**config.mk**
```make
export PLATFORM = asap7
export DESIGN_NAME = wfi_sleep_ctrl
export DESIGN_NICKNAME = d
export VERILOG_FILES = /design/src/rtl/wfi_sleep_ctrl.sv
export SDC_FILE = /design/constraint.sdc
export NUM_CORES = 1
export LEC_CHECK = 0
export BUFFER_PORTS_ARGS = -buffer_cell BUFx2_ASAP7_75t_R
export CORE_ASPECT_RATIO = 1.2
export CORE_UTILIZATION = 40
export CORNER = TC
export CTS_CLUSTER_SIZE = 20
export DETAILED_ROUTE_END_ITERATION = 10
export GPL_TIMING_DRIVEN = 1
export PLACE_DENSITY = 0.75
export SYNTH_ARGS = -nofsm -noshare
export SYNTH_HDL_FRONTEND = slang
export SYNTH_SLANG_ARGS = --single-unit
export TNS_END_PERCENT = 100
```
**constraint.sdc**
```tcl
# times in ps, capacitances in fF
create_clock -name clock -period 532 [get_ports clock]
set_input_delay 106.4 -clock clock [delete_from_list [all_inputs] [get_ports clock]]
set_output_delay 106.4 -clock clock [all_outputs]
set_load 0.5 [all_outputs]
```
**src/rtl/wfi_sleep_ctrl.sv**
```systemverilog
// -----------------------------------------------------------------------------
// wfi_sleep_ctrl
//
// Core-side WFI sequencer. When a WFI instruction retires and nothing prevents
// a stall, the controller waits for outstanding fetch and LSU traffic to
// drain, then reports the WFI state and gates the core clock. Any pending
// interrupt (enabled mie/mip pair or a side-band wake source) brings the core
// back through a one-cycle WAKE state.
//
// Parameters
//   XLEN           width of reg_mie / reg_mip
//   DRAIN_TIMEOUT  cycles allowed in DRAIN before aborting (1..255)
//
// Ports
//   clock              single clock; controller itself is never gated
//   reset              asynchronous, active-low reset
//   wfi_retire         one-cycle pulse: WFI retired this cycle
//   allow_wfi          1 = WFI may stall, 0 = WFI behaves as NOP
//   debug              core is in debug mode
//   single_step        dcsr.step is set
//   reg_mie, reg_mip   mie / mip CSR values
//   bus_err_int, debug_int, clint_int   side-band wake sources
//   fetch_outstanding  fetch unit has requests in flight
//   mem_outstanding    LSU has requests in flight
//   wfi                core is in WFI state (drops the cycle pending rises)
//   clock_en           core clock-gate enable, 0 = gated
//   wake               one-cycle pulse on SLEEP exit or pending-abort of DRAIN
//   timeout_err        sticky: a drain exceeded DRAIN_TIMEOUT
//   sleep_cycles       saturating count of non-pending cycles spent in SLEEP
// -----------------------------------------------------------------------------
module wfi_sleep_ctrl #(
    parameter int XLEN          = 32,
    parameter int DRAIN_TIMEOUT = 64
) (
    input  logic            clock,
    input  logic            reset,
    input  logic            wfi_retire,
    input  logic            allow_wfi,
    input  logic            debug,
    input  logic            single_step,
    input  logic [XLEN-1:0] reg_mie,
    input  logic [XLEN-1:0] reg_mip,
    input  logic            bus_err_int,
    input  logic            debug_int,
    input  logic            clint_int,
    input  logic            fetch_outstanding,
    input  logic            mem_outstanding,
    output logic            wfi,
    output logic            clock_en,
    output logic            wake,
    output logic            timeout_err,
    output logic [31:0]     sleep_cycles
);

    typedef enum logic [1:0] {
        ST_RUN   = 2'b00,
        ST_DRAIN = 2'b01,
        ST_SLEEP = 2'b10,
        ST_WAKE  = 2'b11
    } state_t;

    // Last legal value of the drain counter before the abort fires.
    localparam logic [7:0] DRAIN_LAST = 8'(DRAIN_TIMEOUT - 1);

    state_t      state_r;
    logic [7:0]  drain_cnt_r;
    logic        clock_en_r;
    logic        wake_r;
    logic        timeout_err_r;
    logic [31:0] sleep_cycles_r;

    logic        pending_s;
    logic        drained_s;
    logic        wfi_block_s;
    logic        wfi_s;

    // Saturating 32-bit increment for the sleep-cycle counter.
    function automatic logic [31:0] sat_inc32(input logic [31:0] value);
        logic [31:0] result;
        if (value == 32'hFFFF_FFFF) begin
            result = value;
        end else begin
            result = value + 32'd1;
        end
        return result;
    endfunction

    // Wake and drain conditions, plus the reasons a retired WFI acts as a NOP.
    always_comb begin
        pending_s   = (|(reg_mie & reg_mip)) | bus_err_int | debug_int | clint_int;
        drained_s   = !fetch_outstanding && !mem_outstanding;
        wfi_block_s = pending_s || debug || single_step || !allow_wfi;
    end

    // WFI state is masked by pending in the same cycle so it never overlaps an interrupt.
    always_comb begin
        wfi_s = (state_r == ST_SLEEP) && !pending_s;
    end

    // Sequencer FSM with registered clock-enable, wake pulse, and status counters.
    always_ff @(posedge clock or negedge reset) begin
        if (!reset) begin
            state_r        <= ST_RUN;
            drain_cnt_r    <= 8'd0;
            clock_en_r     <= 1'b1;
            wake_r         <= 1'b0;
            timeout_err_r  <= 1'b0;
            sleep_cycles_r <= 32'd0;
        end else begin
            case (state_r)
                ST_RUN: begin
                    wake_r     <= 1'b0;
                    clock_en_r <= 1'b1;
                    if (wfi_retire && !wfi_block_s) begin
                        state_r     <= ST_DRAIN;
                        drain_cnt_r <= 8'd0;
                    end else begin
                        state_r <= ST_RUN;
                    end
                end
                ST_DRAIN: begin
                    // An interrupt beats a completed drain: never sleep over a pending wake.
                    if (pending_s) begin
                        state_r    <= ST_RUN;
                        wake_r     <= 1'b1;
                        clock_en_r <= 1'b1;
                    end else if (drained_s) begin
                        state_r    <= ST_SLEEP;
                        wake_r     <= 1'b0;
                        clock_en_r <= 1'b0;
                    end else if (drain_cnt_r == DRAIN_LAST) begin
                        // Timeout abort returns silently; only the sticky flag reports it.
                        state_r       <= ST_RUN;
                        wake_r        <= 1'b0;
                        clock_en_r    <= 1'b1;
                        timeout_err_r <= 1'b1;
                    end else begin
                        state_r     <= ST_DRAIN;
                        wake_r      <= 1'b0;
                        clock_en_r  <= 1'b1;
                        drain_cnt_r <= drain_cnt_r + 8'd1;
                    end
                end
                ST_SLEEP: begin
                    if (pending_s) begin
                        state_r    <= ST_WAKE;
                        wake_r     <= 1'b1;
                        clock_en_r <= 1'b1;
                    end else begin
                        state_r        <= ST_SLEEP;
                        wake_r         <= 1'b0;
                        clock_en_r     <= 1'b0;
                        sleep_cycles_r <= sat_inc32(sleep_cycles_r);
                    end
                end
                ST_WAKE: begin
                    state_r    <= ST_RUN;
                    wake_r     <= 1'b0;
                    clock_en_r <= 1'b1;
                end
                default: begin
                    state_r    <= ST_RUN;
                    wake_r     <= 1'b0;
                    clock_en_r <= 1'b1;
                end
            endcase
        end
    end

    assign wfi          = wfi_s;
    assign clock_en     = clock_en_r;
    assign wake         = wake_r;
    assign timeout_err  = timeout_err_r;
    assign sleep_cycles = sleep_cycles_r;

endmodule

```
### After elaboration in Yosys (flattened, before gate mapping)

Index checks and enable logic that the tools add are counted.
Widths: inputs -> output; s select.

| word-level totals | value |
|---|---|
| bits in registers | 45 |
| input bits | 75 |
| output and inout port bits | 36 |

| cells by class | value |
|---|---|
| add/sub/neg operators | 2 |
| eq/ne operators | 9 |
| multiplexer cells | 16 |
| bitwise gates (word level) | 7 |
| reduce and logical (&&, ||, !) cells | 19 |

Operator list:

| operator | count |
|---|---|
| $add 32x1->32 const B | 1 |
| $and 32x32->32 | 1 |
| $eq 32x32->1 const B | 1 |
| $mux 8 | 4 |
| $reduce_or 32->1 | 1 |
| $pmux 8 s2 | 1 |
| $add 8x1->8 const B | 1 |
| $eq 8x6->1 const B | 1 |
| $ne 2x2->1 const B | 4 |
| $pmux 2 s4 | 1 |
| $mux 1 | 6 |
| $logic_not 1->1 | 5 |
| $reduce_and 5->1 | 1 |
| $eq 2x2->1 const B | 2 |
| $mux 2 | 2 |
| $reduce_and 4->1 | 1 |
| $reduce_or 2->1 | 2 |
| $logic_and 1x1->1 | 3 |
| $logic_or 1x1->1 | 3 |
| $not 1->1 | 3 |
| $or 1x1->1 | 3 |
| $pmux 1 s3 | 1 |
| $reduce_and 3->1 | 1 |
| $eq 2x1->1 const B | 1 |
| other kinds (3) | 3 |

### Longest topological paths before layout

Gate-level depths: netlist of run 1.

| logic depth | value |
|---|---|
| depth after elaboration | 12 |
| gate-level depth with buffers | 7 |

### Worst setup path before layout of run 1

No wires, ideal clock.

| timing path | value |
|---|---|
| path kind | in2out |
| start point | in reg_mie[6] |
| end point | out wfi |
| arrival time | 274.4 ps |
| data required time | 425.6 ps |
| path slack | 151.2 ps |
| stages on the path | 6 |
| cells stage by stage | AO22x1 OR5x1 NOR3x1 NAND2x1 BUFx2 INVx1 |

| on the way | value |
|---|---|
| cells in the longest elaborated chain, start to end | 7 |

Ends and longest elaborated chain:

| element | line | source |
|---|---|---|
| start: declaration | 41 | `input logic [XLEN-1:0] reg_mie,` |
| $and 32x32->32 | 90 | `pending_s = (\|(reg_mie & reg_mip)) \| bus_err_int \| debug_int \| clint_int;` |
| $reduce_or 32->1 | 90 |  |
| $or 1x1->1 (3 in a row) | 90 |  |
| $logic_not 1->1 | 97 | `wfi_s = (state_r == ST_SLEEP) && !pending_s;` |
| $logic_and 1x1->1 | 97 |  |
| end: declaration | 48 | `output logic wfi,` |

Every way passes these cells.

### Final worst setup path of run 1

| timing path | value |
|---|---|
| start point | reg sleep_cycles_r[2], in the netlist sleep_cycles[2] |
| end point | reg sleep_cycles_r[21], in the netlist sleep_cycles[21] |

| on the way | value |
|---|---|
| cells in the longest elaborated chain, start to end | 3 |
| elaborated cells on any way between the ends | 4 |

Ends and longest elaborated chain:

| element | line | source |
|---|---|---|
| start: declaration | 70 | `logic [31:0] sleep_cycles_r;` |
| start signal: assignment | 153 | `sleep_cycles_r <= sat_inc32(sleep_cycles_r);` |
| branches (longest 3 deep; another with $add 32x1->32) | n/a |  |

Several ways; the timed one is not identified.
A chain may end at the register's enable or synchronous reset.

==> impl_metrics.toml, run 1 <==
[timing]
rsz0062_at_grt = "no"
setup_viol = 0
post-route-min-period_ps = 394
relSlewSlack_pct = 35.7
final.period_utilization_pct = 74.0
finalHoldViolCount = 0
fin_setup_tns_ps = 0
drv_slew = 0
fmax_mhz = 2540
skew_ps = 7.00
worst_pin_slew_ps = 206

[critical_path]
cp-end-kind = "register"
path_class = "register to register"
critical_path.cell_chain = "OR4x1 > OR5x1 > NOR3x1 > OR4x2 > OR4x1 > XNOR2x1"
slowest_delay_ps = 81
cp.required_ps = 568
cp-start-kind = "register"
cpMaxStageDelayCell = "DFFASRHQNx1"
critPathMaxFanout = 16
cp_common_cell = "OR4x1"
cp_data_arrival_time_ps = 430

[floorplan]
die-area_um2 = 140
die_w_um = 11.0
coreArea_um2 = 93.8
pin_count = 111
start_util_pct = 41.1
num_rows = 39
fp.dieH_um = 12.8

[finish]
final_common_cell = "BUFx2"
final_cell_mix = "BUFx2 (115), INVx1 (47), DFFASRHQNx1 (45), TIEHIx1 (45), XNOR2x2 (24)"
syn2layout_area_growth_pct = 32.4
drive_gt1_share_pct = 38.9
nFillCells = 532
insertedDiodeCount = 0
multi_input_area_um2 = 18.9
fin_nets = 496
fin_cells = 500
regArea_um2 = 17.1

[route]
wl_per_cell_um = 1.62
drc = 0
ant_nets = 0
drtIter0Drc = 52
vias = 3004
wirelength_um = 809
drt-vias-per-instance = 6.01
firstDrtPassIters = 2

[global_route]
grt_pass1_vias = 3042
grt_max_degree = 46
gr-total-overflow = 0
grt_pass1_wl_um = 1320
grt_usage_pct = 6.97

[clock_network]
cts_buffer_depth = 2
cts_root_buf = "BUFx2"
insertion_delay_ps = 56
cts_resized = 0
cts_sinks = 45
holdBufCountCts = 0
clk_pin_slew_ps = 43
cts_made_buffers = 5
htree_levels = 2
cts_tree = "built"
post-cts-setup-buffers = 0

[pwr]
switching_share_pct = 31.6
pwr_density_cell_nw_per_um2 = 2540
seqPwrFrac_pct = 47.4
power_frac_comb_pct = 13.3
ir_drop_uv = 1110
p_switching_mw = 0.0409
p_int_mw = 0.0884
power_frac_clock_pct = 39.3
power_leakage_nw = 39.8

[synthesis]
synth_cells = 265
synth_area_um2 = 38.5
synthFlopType = "DFFASRHQNx1"
synth_seq_cells = 45
yosysTopAreaCell = "DFFASRHQNx1"
yosysTopAreaCellShare_pct = 44.3
avgSynthCellArea_um2 = 0.145
synth_warnings = 1
synthTopCellsByArea = "DFFASRHQNx1 (44%), XNOR2x2 (10%), INVx1 (5.3%)"
synthArstFlopShare_pct = 100
yosysSeqAreaShare_pct = 44.3
synth_cell_types = 26

[status]
status = "completed"

[placement]
dp_hpwl_um = 671
io_buffers = 110
gp_congestion = 0.524
dpl.cell_count = 492

[job]
max-cap-violations = 0

[hold_path]
worst_hold_path_type = "register to register"
through the flow:
| stage | total power, mW | hold slack (ps) | worst slack [ps] | utilization [%] | instance area, µm² |
|---|---|---|---|---|---|
| finish | 0.129 | 57.8 | 138 | 54.4 | 51.0 |
| global placement | 0.0808 | 59.4 | 140 | 53.6 | 50.3 |
| floorplan | 0.0699 | 56.3 | 151 | - | 40.5 |
| CTS | 0.131 | 57.9 | 142 | 54.4 | 51.0 |
| global route | 0.134 | 59.1 | 129 | 54.4 | 51.0 |
| detailed placement | 0.0811 | 60.0 | 137 | 53.6 | 50.3 |
synth_stat cells, types with 8 or more instances:
library cell	instances
DFFASRHQNx1	45
INVx1	47
OR5x1	11
OR2x2	8
AOI21x1	8
OR4x1	17
NAND2x1	8
AND2x2	8
XNOR2x2	24
AO21x1	11
OR3x1	23
AO22x1	15
cell type report:
type / instances / share of cell area [%]
tap: 78 / 4.46
tie: 45 / 3.86
multi-input combinational: 166 / 37.0
clock buffer: 6 / 1.06
sequential: 45 / 33.4
inverter: 47 / 4.03
timing repair buffer: 111 / 15.9
clock inverter: 2 / 0.314
kinds of logic (layout without fill, tap and decap cells):
kind of cell / after synthesis / after routing / synth area share (%)
DFF: 45 / 45 / 44.3
and+or+nand+nor: 95 / 95 / 24.0
AOI/OAI and AO/OA: 42 / 42 / 12.7
buffers and inverters: 53 / 166 / 6.66
xor gates and xnor gates: 29 / 29 / 12.3
other: 1 / 45 / 0.114
per-layer routing:
metal,wire [µm],track usage (%),vias to the layer above,share of wire [%]
M4,78,3.10,72,9.6
M7,0,0,-,0
M6,0,0,0,0
M5,61,2.90,0,7.5
M1,-,-,1170,-
M2,274,14.0,1550,34
M3,395,14.2,212,49
worst max-delay path: cells and delay by family, from the launching register on:
kind | cells | cell delay, ps
xor gates and xnor gates | 1 | 22
DFF | 1 | 81
and+or+nand+nor | 5 | 267
power by group through the flow:
| stage | logic, mW | registers [mW] | clock network (mW) |
|---|---|---|---|
| detailed placement | 0.0172 | 0.0638 | 0 |
| finish | 0.0172 | 0.0613 | 0.0508 |
| CTS | 0.0173 | 0.0613 | 0.0520 |
| global route | 0.0184 | 0.0613 | 0.0545 |
| global placement | 0.0170 | 0.0638 | 0 |
| floorplan | 0.00607 | 0.0638 | 0 |
sequential cells by signal (all words and copies together) (netlist names):
name / flops
clock_en: 1
drain_cnt_r: 8
sleep_cycles: 32
state_r: 2
timeout_err: 1
wake: 1
worst paths after layout:
kind                                  start                to  slack (ps)  depth (start not counted)
hold reg to reg            sleep_cycles[31]  sleep_cycles[31]          58                          1
setup / recovery            sleep_cycles[2]  sleep_cycles[21]         138                          6
hold / removal             sleep_cycles[31]  sleep_cycles[31]          58                          1
min in group asynchronous             reset  sleep_cycles[30]          82                          1
max in group asynchronous             reset          clock_en         356                          1
setup reg to reg            sleep_cycles[2]  sleep_cycles[21]         138                          6
(Power assumes the default switching activity.)
==> run 2: changes to the inputs <==
Clock period 532 ps to 370 ps, I/O delays scaled along.
==> run 2 against run 1 <==
Effect of this change: fmax is 9.1% higher; largest power group unchanged; critical path type unchanged; clock skew is 0.084 ps higher; count of clock-buffer cells in the layout is 2 higher; sequential cell count stayed put; sequential share of layout area is 0.71 points lower; via count is 2.7% higher; total power is 52% higher.
==> impl_metrics.toml, run 2 (synthesis gave the netlist of run 1 again) <==
[global_route]
grt_max_degree = 35
grt_usage_pct = 7.15
grt_pass1_vias = 3172
grt_pass1_wl_um = 1340
gr-total-overflow = 0

[pwr]
power_leakage_nw = 42.4
power_frac_comb_pct = 12.7
power_frac_clock_pct = 42.5
p_int_mw = 0.141
pwr_density_cell_nw_per_um2 = 3780
finalPower_mw = 0.197
switching_share_pct = 28.4
ir_drop_uv = 1420
p_switching_mw = 0.0559
seqPwrFrac_pct = 44.8

[timing]
drv_slew = 0
skew_ps = 7.09
whs_ps = 27.3
relSlewSlack_pct = 61.4
final.period_utilization_pct = 97.6
fin_setup_tns_ps = 0
worst_pin_slew_ps = 124
finalHoldViolCount = 0
setup_viol = 0
post-route-min-period_ps = 361
setup_ws_ps = 9.00
rsz0062_at_grt = "no"
fmax_mhz = 2770

[critical_path]
cp_data_arrival_time_ps = 403
path_class = "register to register"
cp-start-kind = "register"
ff2ff_path_depth = 5
reg2reg_to = "sleep_cycles[22]"
cp-end-kind = "register"
r2r_slack_ps = 9
setup.worst_path.start = "sleep_cycles[1]"
cp.required_ps = 412
r2r_start = "sleep_cycles[1]"
critPathMaxFanout = 14

[finish]
fin_nets = 505
multi_input_area_um2 = 18.9
regArea_um2 = 17.1
final_cell_mix = "BUFx2 (116), INVx1 (47), DFFASRHQNx1 (45), TIEHIx1 (45), XNOR2x2 (24)"
largest_reg_flops = 32
insertedDiodeCount = 0
nFillCells = 509
final_common_cell = "BUFx2"
drive_gt1_share_pct = 40.4
fin_cells = 509
finish.instance_area_um2 = 52.1
syn2layout_area_growth_pct = 35.3
finish.utilization_pct = 55.6

[placement]
dp_hpwl_um = 686
pre_cts_ws_ps = 15.9
gp_congestion = 0.522
io_buffers = 110
dpl.cell_count = 499
placed_area_um2 = 51.1

[clock_network]
cts_sinks = 45
cts_made_buffers = 5
cts_tree = "built"
cts_buffer_depth = 2
insertion_delay_ps = 57
cts_root_buf = "BUFx2"
clk_pin_slew_ps = 42
htree_levels = 2

[floorplan]
fp.dieH_um = 12.8
pin_count = 111
coreArea_um2 = 93.8
die_w_um = 11.0
num_rows = 39
start_util_pct = 41.1
die-area_um2 = 140

[job]
max-cap-violations = 0

[route]
drc = 0
highest_layer = "M5"
wirelength_um = 816
firstDrtPassIters = 2
m2Wirelength_um = 267
route.m4.wl_um = 82
drt-vias-per-instance = 6.06
drtIter0Drc = 121
vias = 3086
ant_nets = 0
dr_wl_m3_um = 406
wl_per_cell_um = 1.60

[status]
status = "completed"

[hold_path]
worst_hold_path_type = "primary input to asynchronous set/reset pin"
==> run 2: cell types whose count changed in the layout (fill, tap and decap cells not counted), sizes merged <==
cell | before | now
BUF | 117 | 128
INV | 49 | 47
==> run 2: worst max path at each step <==
stage	cells after the start	to
after CTS	7	wfi
after detailed placement	5	sleep_cycles[22]
after global placement	5	sleep_cycles[22]
after global routing	5	sleep_cycles[22]
final	5	sleep_cycles[22]
after floorplan	6	sleep_cycles[21]
==> run 2: worst max-delay path: stages (launching register included) <==
cell and delay (ps):
DFFASRHQNx1 73, OR4x1 51, OR5x1 66, OR4x2 71, OR5x1 54, XNOR2x2 31
==> run 2: power by group through the flow <==
stage | registers [mW] | logic (mW) | clock network (mW)
finish | 0.0882 | 0.0250 | 0.0837
global route | 0.0881 | 0.0267 | 0.0899
CTS | 0.0882 | 0.0250 | 0.0850
detailed placement | 0.0917 | 0.0250 | 0
global placement | 0.0917 | 0.0247 | 0
floorplan | 0.0917 | 0.00872 | 0
==> run 2: what timing repair did <==
action / in CTS / in global routing
gates resized for setup: 0 / 1
setup endpoints to repair: 1 / 2
pin swaps: 0 / 1
setup buffers: 2 / 0
hold buffers: 0 / 0
==> run 2: routing by layer <==
| metal | up-vias | GRT usage (%) |
|---|---|---|
| M1 | 1188 | - |
| M2 | 1627 | 13.7 |
| M3 | 200 | 15.0 |
| M4 | 71 | 3.27 |
| M5 | 0 | 3.02 |
| M6 | 0 | 0 |
| M7 | - | 0 |
==> run 2: layout make-up <==
class / count / area share [%]
Clock buffer: 8 / 1.62
Inverter: 47 / 3.94
Multi-Input combinational cell: 166 / 36.3
Sequential cell: 45 / 32.7
Tap cell: 78 / 4.36
Tie cell: 45 / 3.78
Timing Repair Buffer: 120 / 17.3
==> run 3: changes to the inputs <==
Clock period 370 ps to 350 ps, I/O delays scaled along.
==> run 3 against run 2 <==
Effect of this change: core utilization is 0.20 points higher; non-clock buffer count up 5; register-to-register slack worse by 4 ps; wire length grew 2.5%; critical path type unchanged; fmax rose by 4.5%; critical path depth unchanged; global-route usage up 0.090 points; worst hold slack gained 2.3 ps.
==> impl_metrics.toml, run 3 (synthesis gave the netlist of run 1 again) <==
[finish]
final_common_cell = "BUFx2"
drive_gt1_share_pct = 41.3
insertedDiodeCount = 0
syn2layout_area_growth_pct = 35.8
fin_nets = 510
nFillCells = 533
final_cell_mix = "BUFx2 (118), INVx1 (46), DFFASRHQNx1 (45), TIEHIx1 (45), XNOR2x2 (24)"
largest_reg_flops = 32
fin_cells = 514

[clock_network]
cts_sinks = 45
htree_levels = 2
cts_root_buf = "BUFx2"
cts_tree = "built"
cts_made_buffers = 5
clk_pin_slew_ps = 40
holdBufCountCts = 0
insertion_delay_ps = 55
cts_buffer_depth = 2

[route]
wl_per_cell_um = 1.63
route.m4.wl_um = 91
drtIter0Drc = 82
ant_nets = 0
vias = 3151
firstDrtPassIters = 3
dr_wl_m3_um = 396
m2Wirelength_um = 284
drc = 0
drt-vias-per-instance = 6.13
wirelength_um = 836

[placement]
dpl.cell_count = 502
gp_congestion = 0.539
io_buffers = 110
dp_hpwl_um = 686

[critical_path]
path_class = "register to register"
cp-start-kind = "register"
cp_data_arrival_time_ps = 385
r2r_slack_ps = 5
ff2ff_path_depth = 5
cp.required_ps = 390
reg2reg_to = "sleep_cycles[22]"
critPathMaxFanout = 14
r2r_start = "sleep_cycles[1]"
cp-end-kind = "register"

[timing]
skew_ps = 5.67
rsz0062_at_grt = "no"
final.period_utilization_pct = 98.7
finalHoldViolCount = 0
post-route-min-period_ps = 345
fin_setup_tns_ps = 0
fmax_mhz = 2890
relSlewSlack_pct = 56.9
setup_viol = 0
worst_pin_slew_ps = 138
drv_slew = 0

[status]
status = "completed"

[global_route]
grt_pass1_vias = 3145
grt_usage_pct = 7.24
grt_pass1_wl_um = 1360
grt_max_degree = 31
gr-total-overflow = 0

[pwr]
p_switching_mw = 0.0588
p_int_mw = 0.131
switching_share_pct = 31.0
power_frac_clock_pct = 36.8
power_frac_comb_pct = 14.0
power_leakage_nw = 43.0
seqPwrFrac_pct = 49.2
pwr_density_cell_nw_per_um2 = 3620
ir_drop_uv = 1150

[floorplan]
start_util_pct = 41.1
fp.dieH_um = 12.8
pin_count = 111
num_rows = 39
coreArea_um2 = 93.8
die_w_um = 11.0
die-area_um2 = 140

[job]
max-cap-violations = 0

[hold_path]
worst_hold_path_type = "primary input to asynchronous set/reset pin"
run 3: changes by cell type in the layout (fill, tap and decap cells not counted), sizes merged:
cell,delta
BUF,+5
run 3: worst max path at each step:
stage                     slack [ps]                to       startpoint
after floorplan                   12  sleep_cycles[21]  sleep_cycles[2]
after global placement            15               wfi       reg_mie[6]
after detailed placement          12  sleep_cycles[22]  sleep_cycles[1]
after CTS                        0.7               wfi       state_r[1]
after global routing               1  sleep_cycles[22]  sleep_cycles[1]
final                              5  sleep_cycles[22]  sleep_cycles[1]
run 3: area by class of cell:
type	count	area [µm²]	area share, %
tie	45	1.97	3.76
multi-input combinational	166	18.9	36.2
tap	78	2.27	4.35
inverter	47	2.07	3.96
sequential	45	17.1	32.6
clock buffer	8	0.583	1.11
timing repair buffer	125	9.45	18.1
run 3: power by group through the flow:
stage          sequential (mW)  combinational, mW  clock (mW)
6_report                0.0933             0.0265      0.0698
5_1_grt                 0.0932             0.0283      0.0758
4_1_cts                 0.0932             0.0265      0.0714
3_5_place_dp            0.0970             0.0265           0
3_3_place_gp            0.0970             0.0261           0
2_1_floorplan           0.0970            0.00922           0
run 3: worst max-delay path, stage by stage, from the launching register on:
cell         delay (ps)
DFFASRHQNx1          71
OR4x1                50
OR5x1                54
OR4x2                67
OR5x1                54
XNOR2x2              31
run 3: per-stage QoR:
step	total power, mW	instance area [µm²]	worst slack, ps	hold WS (ps)	util [%]
floorplan	0.106	40.5	11.8	43.3	-
global placement	0.123	51.3	15.5	60.8	54.6
detailed placement	0.123	51.3	12.2	62.3	54.6
CTS	0.191	52.1	0.685	31.8	55.5
global route	0.197	52.3	1.07	30.6	55.8
finish	0.190	52.3	4.56	29.6	55.8
run 3: timing repair:
item                                    in CTS  in global routing
pin swaps                                    0                  3
setup buffers                                2                  2
endpoints found under the setup margin       1                  2
resized for setup                            1                  3
run 3: per-layer routing:
metal  global-route usage (%)  vias to the layer above  share of wire, %
M1                          -                     1199                 -
M2                       14.9                     1662                34
M6                          0                        0                 0
M3                       14.5                      221                47
M5                       3.05                        0               7.5
M7                          0                        -                 0
M4                       3.18                       69                11
